## src/rtl/rr_sel_2bit_pkg.sv

```systemverilog
// Shared definitions for the rr_sel_2bit arbiter: output-stage state and grant encodings.
`ifndef RR_SEL_2BIT
`define RR_SEL_2BIT

package rr_sel_2bit_pkg;

  typedef enum logic {
    ST_EMPTY = 1'b0,
    ST_FULL  = 1'b1
  } state_e;

  localparam logic GRANT_CH1 = 1'b0;
  localparam logic GRANT_CH2 = 1'b1;

endpackage

`endif

```

## src/rtl/rr_sel_2bit_mux2_1_2bit.sv

```systemverilog
// 2:1 multiplexer for 2-bit words; selec_2bit=0 picks in1, 1 picks in2.
module mux2_1_2bit (
  input  logic       selec_2bit,
  input  logic [1:0] in1,
  input  logic [1:0] in2,
  output logic [1:0] out
);

  assign out = selec_2bit ? in2 : in1;

endmodule

```

## src/rtl/rr_sel_2bit.sv

```systemverilog
// Two-channel round-robin arbiter feeding a single-entry registered output stage.
// Optional per-channel saturating grant counters when RR_STATS_EN is defined.
module rr_sel_2bit
  import rr_sel_2bit_pkg::*;
#(
  parameter int CNT_W = 8
) (
  input  logic             clk,
  input  logic             reset_L,
  input  logic             in1_valid,
  input  logic [1:0]       in1_data,
  output logic             in1_ready,
  input  logic             in2_valid,
  input  logic [1:0]       in2_data,
  output logic             in2_ready,
  output logic             out_valid,
  output logic [1:0]       out_data,
  input  logic             out_ready,
  output logic             selec_2bit
`ifdef RR_STATS_EN
  ,
  output logic [CNT_W-1:0] grant_cnt1,
  output logic [CNT_W-1:0] grant_cnt2
`endif
);

  state_e     state_p1;
  logic       last_grant;
  logic       can_load;
  logic       load;
  logic [1:0] mux_out;

  always_comb begin
    selec_2bit = last_grant;
    unique case ({in2_valid, in1_valid})
      2'b01:   selec_2bit = GRANT_CH1;
      2'b10:   selec_2bit = GRANT_CH2;
      2'b11:   selec_2bit = ~last_grant;
      default: selec_2bit = last_grant;
    endcase
  end

  // Gating with reset_L keeps both producers stalled while reset is held.
  assign can_load  = (state_p1 == ST_EMPTY) | out_ready;
  assign load      = reset_L & can_load & (in1_valid | in2_valid);
  assign in1_ready = load & (selec_2bit == GRANT_CH1);
  assign in2_ready = load & (selec_2bit == GRANT_CH2);

  mux2_1_2bit u_mux (
    .selec_2bit (selec_2bit),
    .in1        (in1_data),
    .in2        (in2_data),
    .out        (mux_out)
  );

  // Output stage boundary: accepted word registered here, visible next cycle.
  always_ff @(posedge clk or negedge reset_L) begin
    if (!reset_L) begin
      state_p1   <= ST_EMPTY;
      last_grant <= GRANT_CH2;
      out_data   <= 2'b00;
    end else if (load) begin
      state_p1   <= ST_FULL;
      last_grant <= selec_2bit;
      out_data   <= mux_out;
    end else if (out_ready) begin
      state_p1   <= ST_EMPTY;
    end
  end

  assign out_valid = (state_p1 == ST_FULL);

`ifdef RR_STATS_EN
  function automatic logic [CNT_W-1:0] sat_inc(input logic [CNT_W-1:0] v);
    return (&v) ? v : v + 1'b1;
  endfunction

  always_ff @(posedge clk or negedge reset_L) begin
    if (!reset_L) begin
      grant_cnt1 <= '0;
      grant_cnt2 <= '0;
    end else begin
      if (in1_ready) grant_cnt1 <= sat_inc(grant_cnt1);
      if (in2_ready) grant_cnt2 <= sat_inc(grant_cnt2);
    end
  end
`endif

endmodule

```

## config.mk

```make
export PLATFORM = asap7
export DESIGN_NAME = rr_sel_2bit
export DESIGN_NICKNAME = d
export VERILOG_FILES = /design/src/rtl/rr_sel_2bit_pkg.sv /design/src/rtl/rr_sel_2bit_mux2_1_2bit.sv /design/src/rtl/rr_sel_2bit.sv
export SDC_FILE = /design/constraint.sdc
export NUM_CORES = 1
export LEC_CHECK = 0
export ABC_AREA = 0
export ABC_CLOCK_PERIOD_IN_PS = 420
export BUFFER_PORTS_ARGS = -buffer_cell BUFx4_ASAP7_75t_R
export CAP_MARGIN = 20
export CORE_AREA = 1.5 1.5 5.6 5.8
export CORNER = TC
export DETAILED_ROUTE_END_ITERATION = 12
export DIE_AREA = 0 0 7.1 7.3
export SETUP_SLACK_MARGIN = 50.0
export SLEW_MARGIN = 20
export SYNTH_ARGS = -nofsm -noshare
export SYNTH_HDL_FRONTEND = slang
export SYNTH_SLANG_ARGS = --single-unit
```

## constraint.sdc

```tcl
# times in ps, capacitances in fF
create_clock -name clk -period 420 [get_ports clk]
set_clock_uncertainty 5 [all_clocks]
set_input_delay 126 -clock clk [delete_from_list [all_inputs] [get_ports clk]]
set_output_delay 126 -clock clk [all_outputs]
set_load 1 [all_outputs]
```

## asap7_excerpts/config.mk

```make
# Excerpt of asap7/config.mk
# A value set with ?= is a default, which the design's own settings replace.
export DONT_USE_CELLS          = *x1p*_ASAP7* *xp*_ASAP7*
export DONT_USE_CELLS          += SDF* ICG*
export IO_PLACER_H             ?= M4
export IO_PLACER_V             ?= M5
export PLACE_DENSITY ?= 0.60
export MIN_ROUTING_LAYER       ?= M2
export MIN_CLK_ROUTING_LAYER   ?= M4
export MAX_ROUTING_LAYER       ?= M7
```

## asap7_excerpts/tech.lef

```lef
# Excerpt of asap7/lef/asap7_tech_1x_201209.lef
LAYER M1
  TYPE ROUTING ;
  DIRECTION VERTICAL ;
  PITCH 0.036 ;
  WIDTH 0.018 ;
END M1
LAYER M2
  TYPE ROUTING ;
  DIRECTION HORIZONTAL ;
  WIDTH 0.018 ;
  PITCH 0.045 0.036 ;
END M2
LAYER M3
  TYPE ROUTING ;
  DIRECTION VERTICAL ;
  PITCH 0.036 ;
  WIDTH 0.018 ;
END M3
LAYER M4
  TYPE ROUTING ;
  DIRECTION HORIZONTAL ;
  PITCH 0.048 ;
  WIDTH 0.024 ;
END M4
LAYER M5
  TYPE ROUTING ;
  DIRECTION VERTICAL ;
  PITCH 0.048 ;
  WIDTH 0.024 ;
END M5
LAYER M6
  TYPE ROUTING ;
  DIRECTION HORIZONTAL ;
  PITCH 0.064 ;
  WIDTH 0.032 ;
END M6
LAYER M7
  TYPE ROUTING ;
  DIRECTION VERTICAL ;
  PITCH 0.064 ;
  WIDTH 0.032 ;
  TYPE ROUTING ;
  DIRECTION VERTICAL ;
END M7
# Excerpt of asap7/lef/asap7sc7p5t_28_R_1x_220121a.lef
SITE asap7sc7p5t
  CLASS CORE ;
  SIZE 0.054 BY 0.270 ;
END asap7sc7p5t
```

## asap7_excerpts/setRC.tcl

```tcl
# Excerpt of asap7/setRC.tcl
# kohm/um and fF/um, for estimates until the routed wires are extracted.
set_layer_rc -layer M2 -resistance 4.62311E-02 -capacitance 1.84542E-01
set_layer_rc -layer M3 -resistance 3.63251E-02 -capacitance 1.53955E-01
set_layer_rc -layer M4 -resistance 2.03083E-02 -capacitance 1.89434E-01
set_layer_rc -layer M5 -resistance 1.93005E-02 -capacitance 1.71593E-01
set_layer_rc -layer M6 -resistance 1.18619E-02 -capacitance 1.76146E-01
set_layer_rc -layer M7 -resistance 1.25311E-02 -capacitance 1.47030E-01
set_wire_rc -signal -resistance 3.23151E-02 -capacitance 1.73323E-01
set_wire_rc -clock -resistance 5.13971E-02 -capacitance 1.44549E-01
```

## asap7_excerpts/cells.lib

```liberty
/* Excerpt of the cell library that the flow read, with its values unchanged. Cells: for some kinds
   of gate, the type with the most instances after synthesis of run 1. Some cells of the worst setup
   path after synthesis of run 1 are included. Some of that path's arcs have their delay table, with
   only the index points near the path's slews and loads. Where several tables fit an arc's edges,
   the slowest sets its delay; tables that set no delay on this path are left out. Units and nominal
   conditions, the same in each file, are given once. Other cells, attributes and tables are
   omitted. */
/* asap7/lib/NLDM/asap7sc7p5t_INVBUF_RVT_TT_nldm_220122.lib.gz */
library (asap7sc7p5t_INVBUF_RVT_TT_nldm_211120) {
  delay_model : table_lookup;
  capacitive_load_unit (1,ff);
  leakage_power_unit : "1pW";
  time_unit : "1ps";
  voltage_unit : "1V";
  nom_temperature : 25;
  nom_voltage : 0.7;
  operating_conditions (PVT_0P7V_25C) {
    process : 1;
    temperature : 25;
    voltage : 0.7;
  }
  cell (INVx1_ASAP7_75t_R) {
    area : 0.04374;
    leakage_power () {
      value : 51.1588;
    }
    pin (Y) {
      direction : output;
      function : "!A";
    }
    pin (A) {
      direction : input;
      capacitance : 0.619928;
    }
  }
}
/* asap7/lib/NLDM/asap7sc7p5t_OA_RVT_TT_nldm_211120.lib.gz */
library (asap7sc7p5t_OA_RVT_TT_nldm_211120) {
  lu_table_template (delay_template_7x7_x1) {
    variable_1 : input_net_transition;
    variable_2 : total_output_net_capacitance;
  }
  cell (OA21x2_ASAP7_75t_R) {
    area : 0.10206;
    leakage_power () {
      value : 177.822;
    }
    pin (Y) {
      direction : output;
      function : "(A1 * B) + (A2 * B)";
      timing () {
        related_pin : "A1";
        timing_sense : positive_unate;
        timing_type : combinational;
        cell_fall (delay_template_7x7_x1) {
          index_1 ("5, 10, 20");
          index_2 ("1.44, 2.88");
          values ( \
            "23.8591, 27.3456", \
            "25.1168, 28.5936", \
            "27.6404, 31.1131" \
          );
        }
      }
    }
    pin (A1) {
      direction : input;
      capacitance : 0.554684;
    }
    pin (A2) {
      direction : input;
      capacitance : 0.584891;
    }
    pin (B) {
      direction : input;
      capacitance : 0.572654;
    }
  }
  cell (OAI21x1_ASAP7_75t_R) {
    area : 0.11664;
    pin (Y) {
      direction : output;
      function : "(!A1 * !A2) + (!B)";
      timing () {
        related_pin : "B";
        timing_sense : negative_unate;
        timing_type : combinational;
        when : "(!A1 * A2)";
        cell_rise (delay_template_7x7_x1) {
          index_1 ("5, 10, 20, 40");
          index_2 ("5.76, 11.52");
          values ( \
            "16.1743, 27.6714", \
            "17.976, 29.5605", \
            "21.7398, 33.3176", \
            "29.0774, 40.9278" \
          );
        }
      }
    }
    pin (A1) {
      direction : input;
      capacitance : 1.1124;
    }
    pin (A2) {
      direction : input;
      capacitance : 0.952497;
    }
    pin (B) {
      direction : input;
      capacitance : 1.25069;
    }
  }
}
/* asap7/lib/NLDM/asap7sc7p5t_SEQ_RVT_TT_nldm_220123.lib */
library (asap7sc7p5t_SEQ_RVT_TT_nldm_220123) {
  cell (DFFASRHQNx1_ASAP7_75t_R) {
    area : 0.37908;
    leakage_power () {
      value : 288.555;
    }
    pin (QN) {
      direction : output;
      function : "IQN";
    }
    pin (CLK) {
      direction : input;
      capacitance : 0.462899;
    }
    pin (D) {
      direction : input;
      capacitance : 0.561679;
    }
    pin (RESETN) {
      direction : input;
      capacitance : 0.73979;
    }
    pin (SETN) {
      direction : input;
      capacitance : 1.07945;
    }
    ff (IQN,IQNN) {
      clear : "!SETN";
      clocked_on : "CLK";
      next_state : "!D";
      preset : "!RESETN";
    }
  }
}
/* asap7/lib/NLDM/asap7sc7p5t_SIMPLE_RVT_TT_nldm_211120.lib.gz */
library (asap7sc7p5t_SIMPLE_RVT_TT_nldm_211120) {
  lu_table_template (delay_template_7x7_x1) {
    variable_1 : input_net_transition;
    variable_2 : total_output_net_capacitance;
  }
  cell (AND2x2_ASAP7_75t_R) {
    area : 0.08748;
    leakage_power () {
      value : 149.786;
    }
    pin (Y) {
      direction : output;
      function : "(A * B)";
    }
    pin (A) {
      direction : input;
      capacitance : 0.483326;
    }
    pin (B) {
      direction : input;
      capacitance : 0.526322;
    }
  }
  cell (NAND2x1_ASAP7_75t_R) {
    area : 0.08748;
    leakage_power () {
      value : 91.2355;
    }
    pin (Y) {
      direction : output;
      function : "(!A) + (!B)";
    }
    pin (A) {
      direction : input;
      capacitance : 0.990183;
    }
    pin (B) {
      direction : input;
      capacitance : 0.990331;
    }
  }
  cell (NOR3x2_ASAP7_75t_R) {
    area : 0.2916;
    pin (Y) {
      direction : output;
      function : "(!A * !B * !C)";
      timing () {
        related_pin : "C";
        timing_sense : negative_unate;
        timing_type : combinational;
        cell_fall (delay_template_7x7_x1) {
          index_1 ("20, 40, 80");
          index_2 ("1.44, 2.88, 5.76");
          values ( \
            "17.0159, 19.664, 24.6002", \
            "22.9472, 26.1585, 31.8341", \
            "31.1805, 35.5253, 42.9806" \
          );
        }
      }
    }
    pin (A) {
      direction : input;
      capacitance : 2.66285;
    }
    pin (B) {
      direction : input;
      capacitance : 2.60414;
    }
    pin (C) {
      direction : input;
      capacitance : 2.40228;
    }
  }
}
```

# After elaboration in Yosys (flattened, before gate mapping)
# Index checks and enable logic that the tools add are counted.
word_totals:
  output_inout_bits: 6
  in_bits: 9
  word_cells: 20
  reg_bits: 4
classes:
  n_eq_ne: 3
  n_bitwise: 9
  mux: 4
  n_reduce_logical: 1
ops:
  columns: ["op", "count"]
  rows:
  - ["1-bit bitwise AND", 4]
  - ["2-bit equality test, second input constant", 2]
  - ["1-bit NOT", 3]
  - ["1-bit one-hot mux with 3 select lines", 1]
  - ["2-bit by 1-bit equality test with 1-bit output, second input constant", 1]
  - ["1-bit two-way mux", 2]
  - ["2-bit two-way mux", 1]
  - ["1-bit bitwise OR", 2]
  - ["2-bit nonzero test", 1]

# Logic depth before layout (Yosys ltp)
# Gate-level depths: netlist of run 1.
depth:
  word_depth: 5
  depth_mapped: 4
  mapped_depth_nobuf: 4

# Hierarchy
# From an unflattened synthesis of run 1, not the netlist that was laid out.
hier_totals:
  hier_cells: 28
  hier_area_um2: 3.645
modules_own_cells:
  columns: ["module", "cells_each", "n_inst", "area_each_um2", "seq_area_each_um2"]
  rows:
  - ["rr_sel_2bit", 23, 1, 3.222, 1.516]
  - ["mux2_1_2bit", 5, 1, 0.423, 0.000]

# Worst setup path before layout of run 1
# Ideal clock, no wire load.
synth_path:
  path_type: "input-to-output"
  start: "in in2_valid"
  end: "out in2_ready"
  t_arrival_ps: 202.3
  path_stages: 3
  setup_slack_ps: 86.7
  path_buffers: 0
  required_ps: 289.0
  path_cell_list: "OA21x2 > OAI21x1 > NOR3x2"
synth_between:
  elab_chain_len: 3
  word_cells_on_any_way: 7
  classes_between: "eq/ne (3); mux (1); bitwise (3)"
synth_rtl:
  columns: ["element", "line_no", "source"]
  rows:
  - ["from (decl)", "rr_sel_2bit.sv:13", "input logic in2_valid,"]
  - ["2-bit equality test, or another cell as far along", "rr_sel_2bit.sv:35", "unique case ({in2_valid, in1_valid})"]
  - ["1-bit one-hot mux with 3 select lines / 1-bit bitwise AND (equally long branches)", "rr_sel_2bit.sv:35, rr_sel_2bit.sv:45", null]
  - ["1-bit bitwise AND *", "rr_sel_2bit.sv:47", "assign in2_ready = load & (selec_2bit == GRANT_CH2);"]
  - ["to (decl)", "rr_sel_2bit.sv:15", "output logic in2_ready,"]
# Every way passes the cells marked *; elsewhere a longest branch is shown, timed or not.

# Worst setup path after layout of run 1
# Same ends and word-level chain as after synthesis.

# Cells and area after synthesis of run 1, for the excerpt's cell types
synth_cells_by_type:
  columns: ["cell", "count", "area_um2"]
  rows:
  - ["INVx1", 6, 0.262]
  - ["DFFASRHQNx1", 4, 1.516]
  - ["NAND2x1", 4, 0.350]
  - ["OA21x2", 3, 0.306]
  - ["AND2x2", 3, 0.262]
  - ["NOR3x2", 1, 0.292]
  - ["OAI21x1", 1, 0.117]
  - ["other types (6)", 8, 0.933]
  - ["all cells", 30, 4.039]

# Cell delays on the worst setup path before layout of run 1
# Ideal clock, no wire load.
synth_path_start:
  path_type: "input-to-output"
  port_arrival_ps: 126.0
synth_arcs:
  columns: ["cell", "arc", "edges", "input_transition_ps", "load_fF", "arc_delay_ps", "t_out_ps"]
  rows:
  - ["OA21x2", "A1 to Y", "fall to fall", 0.0, 1.82, 23.5, 149.5]
  - ["OAI21x1", "B to Y", "fall to rise", 12.6, 7.59, 22.6, 172.2]
  - ["NOR3x2", "C to Y", "rise to fall", 73.2, 1.57, 30.2, 202.3]
synth_capture:
  t_arrival_ps: 202.3
  required_ps: 289.0
  setup_slack_ps: 86.7

==> impl_results.md, run 1 <==
- Row count: 15
- Largest area contributor in the netlist: DFFASRHQNx1
- Reg2Reg Launch Point: out_valid
- Final setup TNS: 0 ps
- Layout Nets: 63
- Pleak: 4.829 nW
- Final Non-Filler Cells: 82
- Distinct cell type count of the synthesized netlist: 13
- Post-route clock period utilization: 0.8698
- CTS max path bufs: 2
- ANT nets after route: 0
- Compound-cell area share of the yosys netlist: 0.2599
- Post-synth top area share: 0.3755
- Total Die Area: 51.83 sq um
- First-pass iteration count of the detailed router: 2
- Gate Count Post-Synth: 30
- Ys Warns: 1
- Endpoint class of the critical path: output port
- Power Total: 0.00004832 W
- CTS tree: built
- HPWL after DPL: 75.20 um
- Core area: 16.40 sq um
- Worst-Skew Late Latency: 34 ps
- Final hold vios: 0
- M3 routed WL: 34 um
- Clock transition at path regs: 9 ps
- RD Place Congestion: 0.4573
- Slew HR: 0.8377
- DR DRC count: 0
- Final Max Tran Viols: 0
- Xor/xnor share of the synthesized area: 0
- First-pass GRT wire length: 133 um
- Area contributors post-synth: DFFASRHQNx1 38%, OA31x2 11%, NAND2x1 8.7%
- Post-Syn Area: 4.039 sq um
- Critical Path AT: 234 ps
- M4 WL post-DR: 9 um
- Switching part of the total: 0.3109
- Grt total ovfl: 0
- Async set-or-reset flop fraction in the synthesized netlist: 1.000
- Ant diodes: 0
- All-Layer GR Usage: 0.02337
- Number of port buffers: 14
- Largest net degree at the start of global routing: 6
- Worst-Margin Slew: 51.95 ps
- M2 wire length: 33 um
- Seq/Total Area, Yosys: 0.3755
- Root Driver: BUFx2
- Area share of and/or/nand/nor cells after synthesis: 0.2888
- Outcome: finished, final reports clean
- CTS Hold Bufs: 0
- Gate power share: 0.448
- Pwr/cell area: 6978 nW/um^2
- Max FO, Critical Path: 3
- Placed Cells: 78
- Top cells by count, synth: 6 x INVx1, 4 x DFFASRHQNx1, 4 x NAND2x1
- Vias in the first global route: 314
- Num CTS Buffers: 3
- Largest family of logic cells by synthesized area: simple AND/OR/NAND/NOR gates
- Initial Util: 0.2463
- Worst Path Required: 289 ps
- Syn avg cell area: 0.1346 sq um
- Max Cap Viol: 0
- Area grow syn2layout: 71.47%
- Critical Path Start Type: primary input
- Share of layout cells above drive strength 1: 0.5577
- Chip Width: 7.100 um
- DR WL/cell: 1.061 um
- Total routed wirelength: 87 um
- Endpoints failing setup: 0
- # clock sinks: 4
- Net Switching: 0.00001502 W
- WS Path Type: in -> out
- Die Y: 7.300 um
- Clock group share of total power: 0.240
- Most frequent cell after synthesis: INVx1
- Sequential share of power: 0.311
- Yosys reg bits: 4
- Tmin final: 365.3 ps
- Starting DRT DRC Count: 1
- Ports: 15
- Fmax: 2737 MHz
- Worst hold path class: reg -> reg
- VDD IR-drop max: 1560 uV
- RSZ-0062 raised after global routing: false
- Main flop type after synthesis: DFFASRHQNx1
- Place WS: 36.57 ps
- CP startpoint: in2_valid
- Vias per cell: 3.780
- Post-layout util: 0.4222
- Post-synthesis adder-cell area fraction: 0
- H-tree levels: 1
- Final WS setup: 54.70 ps
- Min-delay src: out_data[0]
- Internal: 0.00003329 W
- Vias: 310
critical path: stages:
cell	delay, ps
BUFx4	23
OA21x2	27
OAI21x1	17
NOR3x2	20
BUFx4f	21
layout by cell type, fill, tap and decap left out:
master,synthesis,routed
NOR2x1,1,1
OA31x2,2,2
BUFx3,0,2
INVx1,6,6
BUFx2,0,3
NAND2x1,4,4
TIEHIx1,1,4
NOR3x2,1,1
AO21x2,1,1
BUFx4,0,10
OA21x2,3,3
DFFASRHQNx1,4,4
BUFx4f,0,4
AND2x2,3,3
AND3x1,2,2
OAI21x1,1,1
AO21x1,1,1
stage by stage:
step / instance area [sq um] / hold slack (ps)
after global placement: 6.561 / 73.27
after CTS: 6.911 / 73.78
after floorplan: 4.170 / 71.00
after detailed placement: 6.561 / 73.51
final: 6.926 / 73.00
after global routing: 6.926 / 74.71
registers in the layout, summed over array words and instances (netlist names):
register,cells
out_data,2
last_grant,1
out_valid,1
power groups by stage:
stage | registers [W] | clock network (W) | logic (W)
2_1_floorplan | 0.0000149 | 0 | 0.0000131
3_3_place_gp | 0.0000152 | 0 | 0.0000214
3_5_place_dp | 0.0000152 | 0 | 0.0000215
4_1_cts | 0.0000151 | 0.0000119 | 0.0000219
5_1_grt | 0.0000152 | 0.0000124 | 0.0000227
6_report | 0.0000150 | 0.0000116 | 0.0000217
layer usage:
| layer | part of all wire | GRT usage |
|---|---|---|
| M5 | 0.10 | 0.03308 |
| M3 | 0.39 | 0.03342 |
| M4 | 0.10 | 0.008921 |
| M6 | 0 | 0 |
| M7 | 0 | 0 |
| M2 | 0.38 | 0.04360 |
worst paths after layout:
check,end,slack [ps],cells past startpoint
max in group asynchronous,last_grant,313,1
worst min register to register,out_data[0],73,2
min in group asynchronous,last_grant,76,1
worst min-delay path,out_data[0],73,2
worst max register to register,out_data[0],221,4
worst max-delay path,in2_ready,55,5
cells by family (layout without fill, tap and decap cells):
group	Yosys count	count (layout)
other	1	4
and+or+nand+nor	11	11
buffers and inverters	6	25
AOI/OAI and AO/OA	8	8
DFF	4	4
area by class of cell:
cell class              instances  area, sq um
fillers                       106        9.477
multi-input cells              19        2.216
inverters                       6       0.2624
flip-flops and latches          4        1.516
well taps                      30       0.8748
repair buffers                 16        1.662
clock buffers                   3       0.2187
tie cells                       4       0.1750
what timing repair did:
item                                    4_1_cts  5_1_grt
hold endpoints to repair                      0        0
setup buffers                                 1        0
endpoints found under the setup margin        2        2
gates resized for setup                       3        1
pin swaps                                     3        1
No activity file was read; power rests on OpenSTA's default activity.
==> inputs of run 2 (changes only) <==
--- a/config.mk
+++ b/config.mk
@@ -19,2 +19,3 @@
 export SYNTH_HDL_FRONTEND = slang
 export SYNTH_SLANG_ARGS = --single-unit
+export TNS_END_PERCENT = 50
--- a/constraint.sdc
+++ b/constraint.sdc
@@ -4,3 +4,3 @@
 set_input_delay 126 -clock clk [delete_from_list [all_inputs] [get_ports clk]]
 set_output_delay 126 -clock clk [all_outputs]
-set_load 1 [all_outputs]
+set_load 0.5 [all_outputs]
==> impl_results.md, run 2 (synthesis gave the netlist of run 1 again) <==
- Place WS: 37.24 ps (+0.6678 ps)
- Max reg flops: 2 (unchanged)
- Area grow syn2layout: 71.83%
- M2 wire length: 34 um (+3.0%)
- Number of port buffers: 14 (unchanged)
- RSZ-0062 raised after global routing: false
- Worst R2R Path Depth: 4 (unchanged)
- Final WS setup: 60.40 ps (+5.703 ps)
- Critical path depth: 5 (unchanged)
- CP startpoint: in1_valid
- ANT nets after route: 0 (unchanged)
- Top cell family by delay on the critical path: compound AO/OA/AOI/OAI gates
- Total Die Area: 51.83 sq um (unchanged)
- Worst-Skew Late Latency: 34 ps (about the same)
- Clock transition at path regs: 9 ps (about the same)
- Outcome: finished, final reports clean
- Reg with most FFs: out_data
- Worst-Margin Slew: 51.57 ps (-0.3844 ps)
- Slew HR: 0.8389 (+0.001201)
- Worst Path Required: 289 ps (about the same)
- CTS tree: built
- Final Max Tran Viols: 0 (unchanged)
- Hold path depth: 2 (unchanged)
- WS Path Type: in -> out
- Pleak: 4.846 nW (+0.34%)
- Critical path's slowest cell: OA21x2
- Internal: 0.00003327 W (about the same)
- Final setup TNS: 0 ps (unchanged)
- Num CTS Buffers: 3 (unchanged)
- Max Cap Viol: 0 (unchanged)
- Dpl cell area: 6.561 sq um (unchanged)
- Grt total ovfl: 0 (unchanged)
- VDD IR-drop max: 1537 uV (-1.5%)
- Ant diodes: 0 (unchanged)
- Total routed wirelength: 87 um (unchanged)
- Pwr/cell area: 6881 nW/um^2 (-1.4%)
- Sequential share of power: 0.315 (+0.004)
- Most used cell, CP: BUFx4f
- Crit-path cells: BUFx4f -> OA21x2 -> OAI21x1 -> NOR2x1 -> BUFx4f
- Final hold vios: 0 (unchanged)
- CTS max path bufs: 2 (unchanged)
- Vias per cell: 3.768 (-0.32%)
- Core area: 16.40 sq um (unchanged)
- Chip Width: 7.100 um (unchanged)
- DR WL/cell: 1.061 um (unchanged)
- Initial Util: 0.2463 (unchanged)
- RD Place Congestion: 0.4573 (unchanged)
- Largest net degree at the start of global routing: 6 (unchanged)
- Endpoint class of the critical path: output port
- Vias in the first global route: 315 (+0.32%)
- DR DRC count: 0 (unchanged)
- Min-delay src: out_data[0]
- R2R Path End: out_data[0]
- Switching part of the total: 0.3031 (-0.007806)
- Clock group share of total power: 0.243 (+0.003)
- Row count: 15 (unchanged)
- Post-route clock period utilization: 0.8562 (-0.01358)
- Tmin final: 359.6 ps (-5.703 ps)
- CP endpoint: in1_ready
- # clock sinks: 4 (unchanged)
- Layout Nets: 63 (unchanged)
- Starting DRT DRC Count: 1 (unchanged)
- Critical Path AT: 229 ps (-6 ps)
- M3 routed WL: 34 um (unchanged)
- Critical Path Start Type: primary input
- Worst hold path class: reg -> reg
- Root Driver: BUFx2
- Design area: 6.940 sq um (+0.21%)
- H-tree levels: 1 (unchanged)
- First-pass iteration count of the detailed router: 2 (unchanged)
- Vias: 309 (-0.32%)
- All-Layer GR Usage: 0.02337 (unchanged)
- Final Non-Filler Cells: 82 (unchanged)
- Max FO, Critical Path: 3 (unchanged)
- M4 WL post-DR: 9 um (unchanged)
- Ports: 15 (unchanged)
- Fmax: 2781 MHz (+1.6%)
- First-pass GRT wire length: 133 um (unchanged)
- Commonest non-fill, non-tap cells in the layout: 9 x BUFx4, 6 x INVx1, 5 x BUFx4f
- Share of layout cells above drive strength 1: 0.5577 (unchanged)
- Endpoints failing setup: 0 (unchanged)
- HPWL after DPL: 75.20 um (unchanged)
- Gate power share: 0.442 (-0.006)
- Worst path max stage delay: 26 ps (about the same)
- Net Switching: 0.00001447 W (-3.7%)
- Die Y: 7.300 um (unchanged)
- Reg2Reg Launch Point: out_valid
- Critical path buffers and inverters: 2 (unchanged)
- Most common cell after layout, fill and taps aside: BUFx4
- Placed Cells: 78 (unchanged)
- R2r setup slk: 221 ps (about the same)
[run 2: through the flow]
stage / hold WS [ps] / power [W] / utilization
floorplan: 71.00 / 0.00002747 / -
global placement: 73.27 / 0.00003605 / 0.4000
detailed placement: 73.51 / 0.00003607 / 0.4000
CTS: 73.78 / 0.00004824 / 0.4196
global route: 74.71 / 0.00004976 / 0.4231
finish: 73.06 / 0.00004775 / 0.4231
[run 2: worst reg2reg max path, stage delays in order, from the launching register on]
cell	delay (ps)
DFFASRHQNx1	62
OAI21x1	35
BUFx3	28
BUFx3	21
OA31x2	29
[run 2: how the worst min path moves through the flow]
stage,end,slack (ps)
2_1_floorplan,out_data[0],71
3_3_place_gp,out_data[0],73
3_5_place_dp,out_data[0],74
4_1_cts,out_data[0],74
5_1_grt,out_valid,75
6_report,out_data[0],73
[run 2: routing by layer]
layer  global-route usage  part of all wire
M6                      0                 0
M4               0.008921              0.10
M3                0.03342              0.39
M5                0.03308              0.10
M2                0.04360              0.39
M7                      0                 0
[run 2: layout make-up]
cell class / instances / area [sq um]
Fill cell: 108 / 9.462
Sequential cell: 4 / 1.516
Inverter: 6 / 0.2624
Tie cell: 4 / 0.1750
Tap cell: 30 / 0.8748
Clock buffer: 3 / 0.2187
Timing Repair Buffer: 16 / 1.677
Multi-Input combinational cell: 19 / 2.216
[run 2: power groups by stage]
stage | Sequential [W] | Combinational, W | Clock, W
2_1_floorplan | 0.0000149 | 0.0000125 | 0
3_3_place_gp | 0.0000152 | 0.0000208 | 0
3_5_place_dp | 0.0000152 | 0.0000209 | 0
4_1_cts | 0.0000151 | 0.0000213 | 0.0000119
5_1_grt | 0.0000152 | 0.0000221 | 0.0000124
6_report | 0.0000151 | 0.0000211 | 0.0000116
[run 2: repair_timing]
item                                    in CTS  in global routing
endpoints found under the setup margin       2                  2
hold endpoints to repair                     0                  0
gates resized for setup                      1                  4
hold buffers                                 0                  0
pin swaps                                    1                  2
setup buffers                                1                  0
==> inputs of run 3 (changes only) <==
- ABC_CLOCK_PERIOD_IN_PS: 420 -> 460
- CELL_PAD_IN_SITES_DETAIL_PLACEMENT: not set -> 0
- CELL_PAD_IN_SITES_GLOBAL_PLACEMENT: not set -> 1
- CORE_AREA: 1.5 1.5 5.6 5.8 -> 2 2 6.1 6.3
- DIE_AREA: 0 0 7.1 7.3 -> 0 0 8.1 8.3
- PLACE_DENSITY_LB_ADDON: not set -> 0.1
- clock period: 420 -> 460 ps (I/O delays scaled with it)
==> impl_results.md, run 3 (synthesis gave the netlist of run 1 again) <==
- Outcome: finished, final reports clean
- Max reg flops: 2 (unchanged)
- Commonest non-fill, non-tap cells in the layout: 14 x BUFx4, 6 x INVx1, 4 x NAND2x1, 4 x DFFASRHQNx1, 4 x TIEHIx1
- Total routed wirelength: 98 um (+13%)
- H-tree levels: 1 (unchanged)
- CTS max path bufs: 2 (unchanged)
- Post-layout util: 0.4243 (+0.001213)
- Row count: 15 (unchanged)
- Reg with most FFs: out_data
- Reg2Reg Launch Point: last_grant
- CP startpoint: reset_L
- Worst Path Required: 317 ps (+28 ps)
- Chip Width: 8.100 um (+14%)
- Pwr/cell area: 6351 nW/um^2 (-7.7%)
- Core area: 16.18 sq um (-1.3%)
- Layout Nets: 63 (unchanged)
- Placed Cells: 77 (-1.3%)
- Worst-Margin Slew: 58.57 ps (+7.001 ps)
- VDD IR-drop max: 1179 uV (-23%)
- Root Driver: BUFx2
- Min Hold Slack: 72.88 ps (-0.1757 ps)
- Worst-Skew Late Latency: 35 ps (about the same)
- Endpoints failing setup: 0 (unchanged)
- ANT nets after route: 0 (unchanged)
- Initial Util: 0.2496 (+0.003317)
- Num CTS Buffers: 3 (unchanged)
- DR WL/cell: 1.195 um (+13%)
- Post-route clock period utilization: 0.8691
- Dpl cell area: 6.474 sq um (-1.3%)
- Design area: 6.867 sq um (-1.1%)
- Min-delay src: out_data[1]
- Final setup TNS: 0 ps (unchanged)
- Largest net degree at the start of global routing: 6 (unchanged)
- Worst hold path class: reg -> reg
- Final Max Tran Viols: 0 (unchanged)
- Clock transition at path regs: 9 ps (about the same)
- Area grow syn2layout: 70.02%
- # clock sinks: 4 (unchanged)
- Vias: 326 (+5.5%)
- Hold path depth: 2 (unchanged)
- Ant diodes: 0 (unchanged)
- First-pass iteration count of the detailed router: 2 (unchanged)
- RSZ-0062 raised after global routing: false
- Fmax: 2501 MHz
- Die Y: 8.300 um (+14%)
- Most common cell after layout, fill and taps aside: BUFx4
- Final hold vios: 0 (unchanged)
- M3 routed WL: 38 um (+12%)
- M4 WL post-DR: 14 um (+56%)
- Critical Path Start Type: primary input
- Max Cap Viol: 0 (unchanged)
- Tmin final: 399.8 ps
- Slew HR: 0.8170 (-0.02188)
- Endpoint class of the critical path: output port
- WS Path Type: in -> out
- Vias in the first global route: 338 (+7.3%)
- Resized Gates After CTS: 0 (-1)
- Max FO, Critical Path: 5 (+2)
- First-pass GRT wire length: 162 um (+22%)
- Share of layout cells above drive strength 1: 0.5577 (unchanged)
- DR DRC count: 0 (unchanged)
- Grt total ovfl: 0 (unchanged)
- Number of port buffers: 14 (unchanged)
- Pleak: 4.741 nW (-2.2%)
- Vias per cell: 3.976 (+5.5%)
- HPWL after DPL: 87 um (+16%)
- Final Non-Filler Cells: 82 (unchanged)
- M2 wire length: 34 um (unchanged)
- Critical Path AT: 257 ps (+28 ps)
- Starting DRT DRC Count: 4 (+3)
- R2r setup slk: 266 ps (+44 ps)
- Total Die Area: 67.23 sq um (+30%)
- Worst R2R Path Depth: 4 (unchanged)
- Ports: 15 (unchanged)
- All-Layer GR Usage: 0.02047 (-0.002900)
- CTS tree: built
- RD Place Congestion: 0.4947 (+8.2%)
run 3: cell type report:
class	instances	area, sq um
fill	93	9.317
timing repair buffer	16	1.604
tie	4	0.1750
tap	30	0.8748
multi-input combinational	19	2.216
inverter	6	0.2624
clock buffer	3	0.2187
sequential	4	1.516
run 3: timing repair:
action                     CTS  global route
setup buffers                2             0
hold buffers                 0             0
setup endpoints to repair    2             0
run 3: per-layer routing:
layer  up-vias  part of all wire  track usage
M4          10              0.14      0.01440
M2         163              0.35      0.03216
M3          18              0.39      0.03435
M5           0              0.10      0.02240
M7           -                 0            0
M6           0                 0            0
M1         135                 -            -
run 3: critical path, stage by stage:
cell and delay, ps:
BUFx4 24, OA21x2 26, OAI21x1 25, NOR3x2 16, BUFx4 27
run 3: worst paths after layout:
kind                          endpoint
min in group asynchronous    out_valid
setup / recovery             in2_ready
setup reg to reg           out_data[1]
hold / removal             out_data[1]
max in group asynchronous   last_grant
hold reg to reg            out_data[1]
run 3: where the power goes:
group	switching (W)	leakage [nW]	internal, W
registers	0.00000173	0.730	0.0000120
logic	0.00000751	3.81	0.0000118
clock network	0.00000406	0.205	0.00000654
total	0.0000133	4.74	0.0000303
run 3: through the flow:
| stage | power [W] | setup WS [ps] |
|---|---|---|
| finish | 0.00004362 | 60.19 |
| detailed placement | 0.00003291 | 38.90 |
| CTS | 0.00004422 | 59.41 |
| global placement | 0.00003282 | 40.76 |
| global route | 0.00004570 | 55.41 |
| floorplan | 0.00002509 | 104.1 |
